$ cat src/rtl/uart_ip_mm_host_initiator.sv
// UART memory-mapped host initiator: sends cmd/addr bytes, then trades one
// host byte for every slave byte and returns the collected response word.
module uart_ip_mm_host_initiator #(
    parameter int NUM_BYTES_DATA    = 4,
    parameter int NUM_BYTES_ADDRESS = 1,
    parameter int TIMEOUT_CYCLES    = 1000000
) (
    input  logic                          clk,
    input  logic                          arst_n,
    input  logic                          req_valid,
    output logic                          req_ready,
    input  logic [7:0]                    req_cmd,
    input  logic [NUM_BYTES_ADDRESS*8-1:0] req_addr,
    input  logic [NUM_BYTES_DATA*8-1:0]    req_wdata,
    output logic                          rsp_valid,
    input  logic                          rsp_ready,
    output logic [NUM_BYTES_DATA*8-1:0]    rsp_rdata,
    output logic                          rsp_err,
    output logic                          tx_valid,
    input  logic                          tx_ready,
    output logic [7:0]                    tx_data,
    input  logic                          rx_valid,
    input  logic [7:0]                    rx_data,
    output logic                          busy
);

    localparam int DW = NUM_BYTES_DATA * 8;
    localparam int AW = NUM_BYTES_ADDRESS * 8;
    localparam int TW = (TIMEOUT_CYCLES > 1) ? $clog2(TIMEOUT_CYCLES) : 1;

    typedef enum logic [2:0] {
        IDLE,
        SEND_CMD,
        SEND_ADDR,
        WAIT_RX,
        SEND_DATA,
        RESP
    } state_t;

    state_t        state;
    logic [2:0]    cnt;
    logic [TW-1:0] tmo;
    logic          wr_q;
    logic [AW-1:0] addr_q;
    logic [DW-1:0] wdata_q;
    logic          tx_xfer;
    logic          tmo_hit;

    assign req_ready = (state == IDLE);
    assign busy      = (state != IDLE);
    assign tx_xfer   = tx_valid & tx_ready;
    assign tmo_hit   = (TIMEOUT_CYCLES != 0) &&
                       (tmo == TW'(TIMEOUT_CYCLES - 1));

    always_ff @(posedge clk or negedge arst_n) begin
        if (!arst_n) begin
            state     <= IDLE;
            cnt       <= '0;
            tmo       <= '0;
            wr_q      <= 1'b0;
            addr_q    <= '0;
            wdata_q   <= '0;
            rsp_valid <= 1'b0;
            rsp_err   <= 1'b0;
            rsp_rdata <= '0;
            tx_valid  <= 1'b0;
            tx_data   <= '0;
        end else begin
            unique case (state)
                IDLE: begin
                    if (req_valid) begin
                        wr_q      <= (req_cmd == 8'h01) || (req_cmd == 8'h02);
                        addr_q    <= req_addr;
                        wdata_q   <= req_wdata;
                        rsp_rdata <= '0;
                        rsp_err   <= 1'b0;
                        tx_data   <= req_cmd;
                        tx_valid  <= 1'b1;
                        state     <= SEND_CMD;
                    end
                end
                SEND_CMD: begin
                    if (tx_xfer) begin
                        tx_data <= addr_q[7:0];
                        addr_q  <= addr_q >> 8;
                        cnt     <= '0;
                        state   <= SEND_ADDR;
                    end
                end
                SEND_ADDR: begin
                    if (tx_xfer) begin
                        if (cnt == 3'(NUM_BYTES_ADDRESS - 1)) begin
                            tx_valid <= 1'b0;
                            cnt      <= '0;
                            tmo      <= '0;
                            state    <= WAIT_RX;
                        end else begin
                            tx_data <= addr_q[7:0];
                            addr_q  <= addr_q >> 8;
                            cnt     <= cnt + 3'd1;
                        end
                    end
                end
                WAIT_RX: begin
                    // A byte arriving on the expiry cycle still counts.
                    if (rx_valid) begin
                        for (int i = 0; i < NUM_BYTES_DATA; i++) begin
                            if (cnt == 3'(i)) rsp_rdata[i*8 +: 8] <= rx_data;
                        end
                        tx_data  <= wr_q ? wdata_q[7:0] : 8'h00;
                        tx_valid <= 1'b1;
                        state    <= SEND_DATA;
                    end else if (tmo_hit) begin
                        rsp_err   <= 1'b1;
                        rsp_valid <= 1'b1;
                        state     <= RESP;
                    end else begin
                        tmo <= tmo + TW'(1);
                    end
                end
                SEND_DATA: begin
                    if (tx_xfer) begin
                        tx_valid <= 1'b0;
                        wdata_q  <= wdata_q >> 8;
                        if (cnt == 3'(NUM_BYTES_DATA - 1)) begin
                            rsp_valid <= 1'b1;
                            state     <= RESP;
                        end else begin
                            cnt   <= cnt + 3'd1;
                            tmo   <= '0;
                            state <= WAIT_RX;
                        end
                    end
                end
                RESP: begin
                    if (rsp_ready) begin
                        rsp_valid <= 1'b0;
                        state     <= IDLE;
                    end
                end
                default: state <= IDLE;
            endcase
        end
    end

endmodule

$ cat config.mk
export PLATFORM = asap7
export DESIGN_NAME = uart_ip_mm_host_initiator
export DESIGN_NICKNAME = d
export VERILOG_FILES = /design/src/rtl/uart_ip_mm_host_initiator.sv
export SDC_FILE = /design/constraint.sdc
export NUM_CORES = 1
export LEC_CHECK = 0
export ABC_AREA = 0
export BUFFER_PORTS_ARGS = -buffer_cell BUFx2_ASAP7_75t_R
export CAP_MARGIN = 20
export CELL_PAD_IN_SITES_DETAIL_PLACEMENT = 0
export CELL_PAD_IN_SITES_GLOBAL_PLACEMENT = 1
export CORE_MARGIN = 1
export CORE_UTILIZATION = 46
export CORNER = WC
export DETAILED_ROUTE_END_ITERATION = 7
export PLACE_DENSITY = 0.79
export SLEW_MARGIN = 10
export SYNTH_ARGS = -nofsm -noshare
export SYNTH_HDL_FRONTEND = slang
export SYNTH_SLANG_ARGS = --single-unit
$ cat constraint.sdc
# times in ps, capacitances in fF
create_clock -name clk -period 650 [get_ports clk]
set_input_delay 130 -clock clk [delete_from_list [all_inputs] [get_ports clk]]
set_output_delay 130 -clock clk [all_outputs]
set_load 1 [all_outputs]
=== Yosys cells after proc, flatten, opt, wreduce, memory -nomap -nowiden ===
Index checks and enable logic that the tools add are counted.

* Flip-flop bits (word level): 110
* Input bits: 62
* Output and inout port bits: 45
* Word-level logic and storage cells: 131

* $add $sub $neg: 2
* Eq/ne operators: 29
* Multiplexer cells: 59
* Bitwise logic cells: 1
* Reduce and logical (&&, ||, !) cells: 26

{| class="wikitable"
|+ Operators with widths
! operator !! count
|-
| $mux 32 || 4
|-
| $pmux 32 s2 || 2
|-
| $mux 20 || 6
|-
| $mux 8 || 14
|-
| $pmux 20 s3 || 1
|-
| $mux 3 || 14
|-
| $ne 2x2->1 const B || 17
|-
| $pmux 8 s4 || 1
|-
| $pmux 8 s3 || 1
|-
| $add 20x1->20 const B || 1
|-
| $eq 20x20->1 const B || 1
|-
| $reduce_and 4->1 || 5
|-
| $pmux 3 s6 || 1
|-
| $reduce_and 6->1 || 3
|-
| $reduce_bool 3->1 || 5
|-
| $reduce_and 7->1 || 2
|-
| $eq 3x2->1 const B || 4
|-
| $mux 1 || 11
|-
| $reduce_and 5->1 || 2
|-
| $pmux 3 s3 || 1
|-
| $eq 8x1->1 const B || 1
|-
| $eq 8x2->1 const B || 1
|-
| $reduce_bool 4->1 || 2
|-
| $eq 3x1->1 const B || 2
|-
| other kinds (12) || 15
|}

=== Depth between registers and ports, before layout ===
Gate-level depths: netlist (run 1).

* Word-level depth: 4
* Gate-level depth with buffers: 10

=== Worst setup path after synthesis (run 1) ===
Ideal clock, no wire load.

* Path type: register to register
* Start point: register tmo[0]
* End point: register tmo[19]
* Library setup time: 38.5 ps
* Arrival time: 464.7 ps
* Data required time: 611.5 ps
* Path slack: 146.8 ps
* Stages on the path, launching flop included: 9
* Path buffers: 2
* Cells stage by stage: DFFASRHQNx1 > OR4x1 > BUFx6f > OR2x2 > BUFx3 > OR3x1 > OR3x1 > OR3x1 > OAI21x1

* Longest elaborated chain between the ends: 4

{| class="wikitable"
|+ Ends and longest elaborated chain
! item !! RTL line !! RTL
|-
| from (decl) || 42 || <nowiki>logic [TW-1:0] tmo;</nowiki>
|-
| from (signal assigned) || 118 || <nowiki>tmo <= tmo + TW'(1);</nowiki>
|-
| $add 20x1->20 || 118 ||
|-
| $mux 20 || 113 || <nowiki>end else if (tmo_hit) begin</nowiki>
|-
| $mux 20 || 106 || <nowiki>if (rx_valid) begin</nowiki>
|-
| $pmux 20 s3 || 69 || <nowiki>unique case (state)</nowiki>
|}

Parallel ways exist; a longest one is shown, timed or not. The select of a mux whose other input is x is not followed.
A chain may end at the register's enable or synchronous reset.

=== Worst setup path in the final report (run 1) ===
* Start point: register state[1]
* End point: output port busy

* Longest elaborated chain between the ends: 1

{| class="wikitable"
|+ Ends and longest elaborated chain
! item !! RTL line !! RTL
|-
| from (decl) || 40 || <nowiki>state_t state;</nowiki>
|-
| from (signal assigned) || 57 || <nowiki>state <= IDLE;</nowiki>
|-
| from (signal assigned) || 79 || <nowiki>state <= SEND_CMD;</nowiki>
|-
| from (signal assigned) || 87 || <nowiki>state <= SEND_ADDR;</nowiki>
|-
| $reduce_bool 3->1 || 50 || <nowiki>assign busy = (state != IDLE);</nowiki>
|-
| to (decl) || 24 || <nowiki>output logic busy</nowiki>
|}

Every way passes these cells.

==> flow_summary.yaml, run 1 <==
run_status:
  status: "finished clean"
global_routing:
  grt_usage_pct: 8.98
  grt_max_degree: 53
  grt_pass1_vias: 5930
  overflow: 0
  grt_pass1_wl_um: 2910
cts:
  cts_buffer_depth: 2
  root_buffer: "BUFx4"
  cts_tree: "built"
  htreeDepth: 3
  cts.clk_slew.worst_paths_ps: 53
  clock_latency_ps: 101
  post_cts_resized: 0
  cts_sinks: 110
  cts_inserted_buffers: 9
  holdBufCountCts: 0
  cts_setup_buffers: 0
cells_and_area:
  design_area_sq_um: 102
  fin_nets: 879
  drive_above_1_share_pct: 28.0
  area_delta_synth_final_pct: 16.4
  stdcell_count: 922
  diodes: 0
floorplan:
  dieHeight_um: 15.8
  io-pin-count: 107
  die_x_um: 15.8
  core_sq_um: 186
  initial_core_util_pct: 47.3
  placement_rows: 50
  dieArea_sq_um: 250
worst_setup_path:
  rrSetupSlack_ps: 58
  crit_type: "register to output pin"
  worstPathRequired_ps: 520
  r2r_start: "tmo[2]$_DFFE_PN0P_"
  start_kind: "register"
  endpoint_kind: "output pin"
  ff2ff_path_depth: 6
  path_max_fanout: 10
  r2r_end: "tmo[10]$_DFFE_PN0P_"
  startpoint: "state[1]$_DFFE_PN0P_"
  endpoint: "busy"
  arrival_ps: 463
route:
  drcViolationCount: 0
  ant_nets: 0
  drt_pass1_iterations: 4
  wl_m2_um: 683
  route.final.wire_length_um: 1810
  wl_per_cell_um: 1.96
  wl_m4_um: 186
  num_vias: 6295
  wl_m3_um: 871
  drt_iter0_markers: 245
  vias_per_cell: 6.83
power:
  p_per_area_nw_per_um2: 7510
  internal_power_w: 0.000453
  p_sw_w: 0.000315
  leakage_nw: 959
  vdd_drop_max_mv: 2.07
  clockPowerShare_pct: 11.0
  p_seq_share_pct: 36.9
  p_comb_share_pct: 52.0
  switching_share_pct: 41.0
timing:
  finalCritPeriodShare_pct: 91.3
  worst_pin_slew_ps: 229
  skew_ps: 9.97
  fmax_mhz: 1690
  grt_setup_unrepaired: "false"
  setup_violations: 0
  relSlewSlack_pct: 28.6
  min_period_ps: 593
  fin_setup_tns_ps: 0
  hold_viol: 0
  finalMaxSlewViolations: 0
placement:
  placed_cell_area_sq_um: 100
  place_inst: 906
  gp_congestion: 0.587
  hpwl_um: 1350
  port_buffers: 106
synthesis:
  yosys_warnings: 1
  synth-seq-area-share_pct: 47.4
  avgSynthCellArea_sq_um: 0.140
  ys_ff_latch: 110
  synth_top_area_share_pct: 47.4
  syn_area_sq_um: 87.9
  synthTopCellsByArea: "DFFASRHQNx1 (47%), AO21x1 (5.3%), AOI21x1 (4.6%)"
  netlist-cell-type-count: 33
  synthCells: 630
  yosysTopAreaCell: "DFFASRHQNx1"
min_path:
  hold_class: "input port to async pin"
run:
  maxCapViolCount: 0
==> through the flow <==
step           hold WS (ps)  worst slack [ps]  total power, W  utilization, %
5_1_grt                44.5              28.7        0.000805            55.1
6_report               46.0              56.8        0.000769            55.1
2_1_floorplan          78.1               147        0.000628               -
3_5_place_dp           83.3              74.6        0.000689            54.0
4_1_cts                52.3              52.0        0.000772            55.1
3_3_place_gp           81.6              89.1        0.000682            54.0
==> cell usage after synthesis <==
| library cell | n |
|---|---|
| DFFASRHQNx1 | 110 |
| INVx1 | 90 |
| AO21x1 | 53 |
| BUFx2 | 46 |
| NAND2x1 | 42 |
| NOR2x1 | 38 |
| AOI21x1 | 35 |
| AND3x1 | 29 |
| OA211x2 | 29 |
| AND2x2 | 25 |
| OA21x2 | 21 |
| OR3x1 | 20 |
| OR4x1 | 18 |
| AO32x1 | 15 |
| OAI21x1 | 13 |
| OA222x2 | 9 |
| BUFx3 | 6 |
| NOR3x1 | 5 |
| OR2x2 | 5 |
| OR5x1 | 4 |
| AOI22x1 | 3 |
| AND5x1 | 2 |
| AOI211x1 | 2 |
| AND2x4 | 1 |
| AND4x1 | 1 |
| AO221x1 | 1 |
| BUFx6f | 1 |
| NAND3x1 | 1 |
| OA22x2 | 1 |
| OR3x2 | 1 |
| TIEHIx1 | 1 |
| XNOR2x2 | 1 |
| XOR2x2 | 1 |
==> cell families after synthesis <==
group           Yosys count  share of synthesized area (%)
buf+inv                 143                           9.05
xor+xnor                  2                          0.365
flops                   110                           47.4
other cells               1                         0.0497
compound gates          182                           22.9
simple gates            192                           20.2
==> layer usage <==
metal	part of all wire [%]	GRT usage, %	vias to the layer above
M1	-	-	2401
M2	38	21.3	3462
M3	48	17.6	376
M4	10	2.43	56
M5	3.9	2.74	0
M6	0	0	0
M7	0	0	-
==> worst min-delay path by stage <==
stage | startpoint | end | slack (ps) | cells after the start
2_1_floorplan | wr_q$_DFFE_PN0P_ | wr_q$_DFFE_PN0P_ | 78 | 1
3_3_place_gp | tmo[19]$_DFFE_PN0P_ | tmo[19]$_DFFE_PN0P_ | 82 | 1
3_5_place_dp | tmo[19]$_DFFE_PN0P_ | tmo[19]$_DFFE_PN0P_ | 83 | 1
4_1_cts | req_wdata[26] | wdata_q[26]$_DFFE_PN0P_ | 52 | 2
5_1_grt | arst_n | rsp_rdata[31]$_DFFE_PN0P_ | 44 | 1
6_report | arst_n | rsp_rdata[31]$_DFFE_PN0P_ | 46 | 1
==> critical path, cell delays in order, from the launching register on <==
cell	delay [ps]
DFFASRHQNx1	132
BUFx2	67
AND3x1	60
BUFx2	55
INVx1	18
BUFx2	31
==> state kept, by name, summed over array words and instances (netlist names) <==
signal	count
addr_q	8
cnt	3
rsp_err	1
rsp_rdata	32
rsp_valid	1
state	3
tmo	20
tx_data	8
tx_valid	1
wdata_q	32
wr_q	1
==> area by class of cell <==
class                      instances  area [sq um]
tie                              110          4.81
clock buffer                      11          1.27
inverter                          90          3.94
timing repair buffer             120          8.82
tap                              100          2.92
fill                            1011          83.5
multi-input combinational        376          38.2
clock inverter                     5         0.700
sequential                       110          41.7
==> cell usage in the layout, fill, tap and decap left out, drive strengths merged <==
cell	count
AND2	26
AND3	29
AND4	1
AND5	2
AO21	53
AO221	1
AO32	15
AOI21	35
AOI211	2
AOI22	3
BUF	131
CKINVDC	1
DFFASRHQN	110
INV	94
NAND2	42
NAND3	1
NOR2	38
NOR3	5
OA21	21
OA211	29
OA22	1
OA222	9
OAI21	13
OR2	5
OR3	21
OR4	18
OR5	4
TIEHI	110
XNOR2	1
XOR2	1
==> power groups by stage <==
stage	logic [W]	clock network, W	registers [W]
6_report	0.000400	0.0000849	0.000284
5_1_grt	0.000424	0.0000912	0.000289
4_1_cts	0.000401	0.0000868	0.000284
3_5_place_dp	0.000399	0	0.000289
3_3_place_gp	0.000395	0	0.000287
2_1_floorplan	0.000350	0	0.000279
Power figures use the tool's default switching activity.
==> inputs of run 2 (changes only) <==
CORE_UTILIZATION = 35   (was 46)
PLACE_DENSITY = 0.63   (was 0.79)
RECOVER_POWER = 100   (was default)
==> run 2 against run 1 <==
- the run now ends with max-slew violations unresolved
- non-clock buffer count grew 1
- die area grew 27%
- hold slack gained 8.9 ps
- critical path depth grew 1
- first-iteration DRC count shrank 35%
- flip-flop and latch count is the same
- fmax is essentially flat
- clock power shrank 5.5%
- via count grew 0.98%
- total power is essentially flat
- global-route usage shrank 1.7 points
==> flow_summary.yaml, run 2 (synthesis gave the netlist of run 1 again) <==
floorplan:
  io-pin-count: 107
  initial_core_util_pct: 35.5
  core_sq_um: 248
  placement_rows: 58
  dieHeight_um: 17.9
  die_x_um: 17.9
  dieArea_sq_um: 319
worst_setup_path:
  arrival_ps: 657
  crit_type: "register to register"
  crit_slowest_cell: "DFFASRHQNx1"
  max_stage_delay_ps: 127
  path_cells: "OR4x1 > NOR3x1 > AND4x1 > OA21x2 > NOR2x1 > AOI22x1"
  worstPathRequired_ps: 713
  path_max_fanout: 21
  endpoint_kind: "register"
  start_kind: "register"
cts:
  htreeDepth: 3
  cts_buffer_depth: 2
  cts_setup_buffers: 0
  cts.clk_slew.worst_paths_ps: 50
  cts_sinks: 110
  cts_inserted_buffers: 9
  post_cts_resized: 0
  root_buffer: "BUFx4"
  clock_latency_ps: 100
  holdBufCountCts: 0
  cts_tree: "built"
cells_and_area:
  area_delta_synth_final_pct: 16.7
  final_common_cell: "BUFx2"
  diodes: 0
  drive_above_1_share_pct: 27.9
  reg_top3: "rsp_rdata: 32 flops, wdata_q: 32 flops, tmo: 20 flops"
  fin_nets: 880
  final_cell_mix: "BUFx2 (120), DFFASRHQNx1 (110), TIEHIx1 (110), INVx1 (90), AO21x1 (53)"
route:
  route.final.wire_length_um: 1940
  drcViolationCount: 0
  ant_nets: 0
  drt_pass1_iterations: 4
  wl_per_cell_um: 2.07
  num_vias: 6357
  vias_per_cell: 6.78
  drt_iter0_markers: 160
timing:
  fmax_mhz: 1680
  finalCritPeriodShare_pct: 91.3
  grt_setup_unrepaired: "false"
  whs_ps: 54.9
  fin_setup_tns_ps: 0
  worst_pin_slew_ps: 423
  hold_viol: 0
  skew_ps: 8.75
  finalWorstSetupSlack_ps: 56.5
  finalMaxSlewViolations: 60
  min_period_ps: 594
  relSlewSlack_pct: -32.2
  setup_violations: 0
placement:
  pre_cts_ws_ps: 72.0
  port_buffers: 106
  gp_congestion: 0.538
  hpwl_um: 1430
global_routing:
  grt_pass1_wl_um: 3050
  grt_usage_pct: 7.32
  grt_pass1_vias: 5888
  overflow: 0
  grt_max_degree: 60
power:
  leakage_nw: 954
  vdd_drop_max_mv: 2.08
  fin_total_pwr_w: 0.000768
  p_per_area_nw_per_um2: 7490
run_status:
  status: "finished, violations left"
  violations: "max-slew violations"
min_path:
  hold_class: "input port to register"
run:
  maxCapViolCount: 0
## run 2: cell types whose count changed in the layout (fill, tap and decap cells not counted), moves of 2 or more
cell and change:
INVx4 +2, BUFx2 +4, BUFx3 -2, BUFx8 -2
## run 2: per-layer routing
metal  wire [um]  track usage, %  share of wire [%]  vias to the layer above
M5            66            2.08                3.4                        2
M6             0               0                  0                        0
M2           823            18.0                 42                     3590
M1             -               -                  -                     2401
M4           131            2.01                6.8                       64
M3           915            13.9                 47                      300
M7             0               0                  0                        -
## run 2: worst paths after layout
check                           slack [ps]  cells after the start                     from                      end
worst max-delay path                    56                      6       tmo[2]$_DFFE_PN0P_       tmo[7]$_DFFE_PN0P_
min in group asynchronous              109                      1                   arst_n   tx_data[6]$_DFFE_PN0P_
worst min register to register          80                      1  wdata_q[19]$_DFFE_PN0P_  wdata_q[19]$_DFFE_PN0P_
max in group asynchronous              250                      2                   arst_n       cnt[1]$_DFFE_PN0P_
worst min-delay path                    55                      2            req_wdata[28]  wdata_q[28]$_DFFE_PN0P_
worst max register to register          56                      6       tmo[2]$_DFFE_PN0P_       tmo[7]$_DFFE_PN0P_
## run 2: stage by stage
step	cell area (sq um)	util, %	std cells
floorplan	92.7	-	739
global placement	101	40.8	923
detailed placement	101	40.8	923
CTS	103	41.5	937
global route	103	41.4	937
finish	103	41.4	937
## run 2: power by group
part | switching [W] | leakage [nW] | internal, W
sequential | 0.0000513 | 244 | 0.000233
clock | 0.0000525 | 25.2 | 0.0000276
combinational | 0.000214 | 684 | 0.000189
total | 0.000317 | 954 | 0.000450
## run 2: layout make-up
type | count | area [sq um]
multi-input cells | 376 | 38.2
repair buffers | 121 | 8.84
flip-flops and latches | 110 | 41.7
clock buffers | 10 | 1.12
fillers | 1302 | 145
clock inverters | 4 | 0.583
tie cells | 110 | 4.81
well taps | 116 | 3.38
inverters | 90 | 3.94
## run 2: critical path, delay by kind of cell (launching register included)
kind / cells / cell delay (ps)
AND/OR/NAND/NOR: 4 / 298
AO/OA/AOI/OAI: 2 / 129
flip-flops: 1 / 127
==> inputs of run 3 (changes only) <==
--- a/config.mk
+++ b/config.mk
@@ -16,4 +16,5 @@
 export DETAILED_ROUTE_END_ITERATION = 7
-export PLACE_DENSITY = 0.63
+export PLACE_DENSITY_LB_ADDON = 0.25
 export RECOVER_POWER = 100
+export REMOVE_ABC_BUFFERS = 1
 export SLEW_MARGIN = 10
--- a/constraint.sdc
+++ b/constraint.sdc
@@ -4,2 +4,2 @@
 set_output_delay 130 -clock clk [all_outputs]
-set_load 1 [all_outputs]
+set_load 10 [all_outputs]
==> run 3 against run 2 <==
- the flow still finishes with violations (max-slew violations)
- clock skew down 0.42 ps
- utilization grew 0.071 points
- final area grew 0.17%
- via count fell by 0.17%
- fmax fell by 3.3%
- sequential power is essentially flat
- critical endpoint is now busy
==> flow_summary.yaml, run 3 (synthesis gave the netlist of run 1 again) <==
timing:
  finalCritPeriodShare_pct: 94.5
  skew_ps: 8.33
  hold_viol: 0
  fmax_mhz: 1630
  worst_pin_slew_ps: 448
  relSlewSlack_pct: -39.9
  min_period_ps: 614
  finalMaxSlewViolations: 65
  grt_setup_unrepaired: "false"
  setup_violations: 0
global_routing:
  grt_max_degree: 65
  grt_usage_pct: 7.01
  grt_pass1_wl_um: 2950
  overflow: 0
  grt_pass1_vias: 5880
worst_setup_path:
  r2r_end: "tmo[7]$_DFFE_PN0P_"
  ff2ff_path_depth: 6
  start_kind: "register"
  rrSetupSlack_ps: 62
  arrival_ps: 484
  crit_type: "register to output pin"
  r2r_start: "tmo[0]$_DFFE_PN0P_"
  endpoint: "busy"
  worstPathRequired_ps: 520
  path_cells: "BUFx2 > AND3x1 > BUFx2 > INVx1 > BUFx2"
  max_stage_delay_ps: 138
  crit_top_cell: "BUFx2"
  startpoint: "state[1]$_DFFE_PN0P_"
  path_max_fanout: 10
  crit_slowest_cell: "DFFASRHQNx1"
  endpoint_kind: "output pin"
cts:
  cts_sinks: 110
  post_cts_resized: 0
  holdBufCountCts: 0
  cts_inserted_buffers: 9
  root_buffer: "BUFx4"
  cts.clk_slew.worst_paths_ps: 50
  cts_setup_buffers: 0
  cts_buffer_depth: 2
  clock_latency_ps: 100
  cts_tree: "built"
  htreeDepth: 3
floorplan:
  placement_rows: 58
  dieArea_sq_um: 319
  die_x_um: 17.9
  core_sq_um: 248
  initial_core_util_pct: 35.5
  dieHeight_um: 17.9
  io-pin-count: 107
cells_and_area:
  area_delta_synth_final_pct: 16.9
  post-route-util_pct: 41.5
  drive_above_1_share_pct: 28.1
  design_area_sq_um: 103
  final_cell_mix: "BUFx2 (121), DFFASRHQNx1 (110), TIEHIx1 (110), INVx1 (90), AO21x1 (53)"
  reg_top3: "rsp_rdata: 32 flops, wdata_q: 32 flops, tmo: 20 flops"
  fin_nets: 880
  final_common_cell: "BUFx2"
  diodes: 0
placement:
  placed_cell_area_sq_um: 101
  hpwl_um: 1350
  port_buffers: 106
  gp_congestion: 0.575
route:
  wl_per_cell_um: 1.97
  vias_per_cell: 6.76
  route.final.wire_length_um: 1850
  drt_iter0_markers: 166
  num_vias: 6346
  drt_pass1_iterations: 4
  ant_nets: 0
  drcViolationCount: 0
power:
  p_per_area_nw_per_um2: 8400
  leakage_nw: 956
  vdd_drop_max_mv: 3.57
run_status:
  violations: "max-slew violations"
  status: "finished, violations left"
min_path:
  hold_class: "input port to register"
run:
  maxCapViolCount: 0
## run 3: through the flow
stage | hold WS (ps) | TNS [ps] | instances | power (W) | setup WS [ps]
2_1_floorplan | 78.1 | -7561 | 686 | 0.000693 | -248
3_3_place_gp | 81.9 | 0 | 923 | 0.000782 | 84.8
3_5_place_dp | 82.9 | 0 | 923 | 0.000786 | 75.8
4_1_cts | 50.9 | 0 | 939 | 0.000869 | 28.6
5_1_grt | 44.9 | 0 | 939 | 0.000899 | 9.59
6_report | 55.0 | 0 | 939 | 0.000863 | 36.0
## run 3: final cells by class
| class | instances | area [sq um] |
|---|---|---|
| Inverter | 90 | 3.94 |
| Timing Repair Buffer | 121 | 8.84 |
| Tap cell | 116 | 3.38 |
| Tie cell | 110 | 4.81 |
| Multi-Input combinational cell | 376 | 38.2 |
| Clock buffer | 11 | 1.17 |
| Fill cell | 1271 | 145 |
| Sequential cell | 110 | 41.7 |
| Clock inverter | 5 | 0.714 |
## run 3: how the worst min path moves through the flow
stage	from	to	slack, ps	cells after the start
5_1_grt	req_wdata[31]	wdata_q[31]$_DFFE_PN0P_	45	2
3_5_place_dp	wdata_q[20]$_DFFE_PN0P_	wdata_q[20]$_DFFE_PN0P_	83	1
2_1_floorplan	wr_q$_DFFE_PN0P_	wr_q$_DFFE_PN0P_	78	1
3_3_place_gp	wdata_q[19]$_DFFE_PN0P_	wdata_q[19]$_DFFE_PN0P_	82	1
4_1_cts	req_wdata[26]	wdata_q[26]$_DFFE_PN0P_	51	2
6_report	req_wdata[24]	wdata_q[24]$_DFFE_PN0P_	55	2
## run 3: report_power, final
part / internal [W] / switching (W)
logic: 0.000190 / 0.000303
registers: 0.000233 / 0.0000523
clock network: 0.0000291 / 0.0000549
total: 0.000453 / 0.000410
## run 3: routing by layer
layer	GRT usage (%)	vias to the layer above	wire [um]
M1	-	2403	-
M2	17.2	3530	769
M3	13.5	353	870
M4	1.67	60	141
M5	2.18	0	71
M6	0	0	0
M7	0	-	0
## run 3: worst max-delay path: cells and delay by family, from the launching register on
kind | cells | cell delay [ps]
buf+inv | 4 | 195
simple gates | 1 | 50
flops | 1 | 138
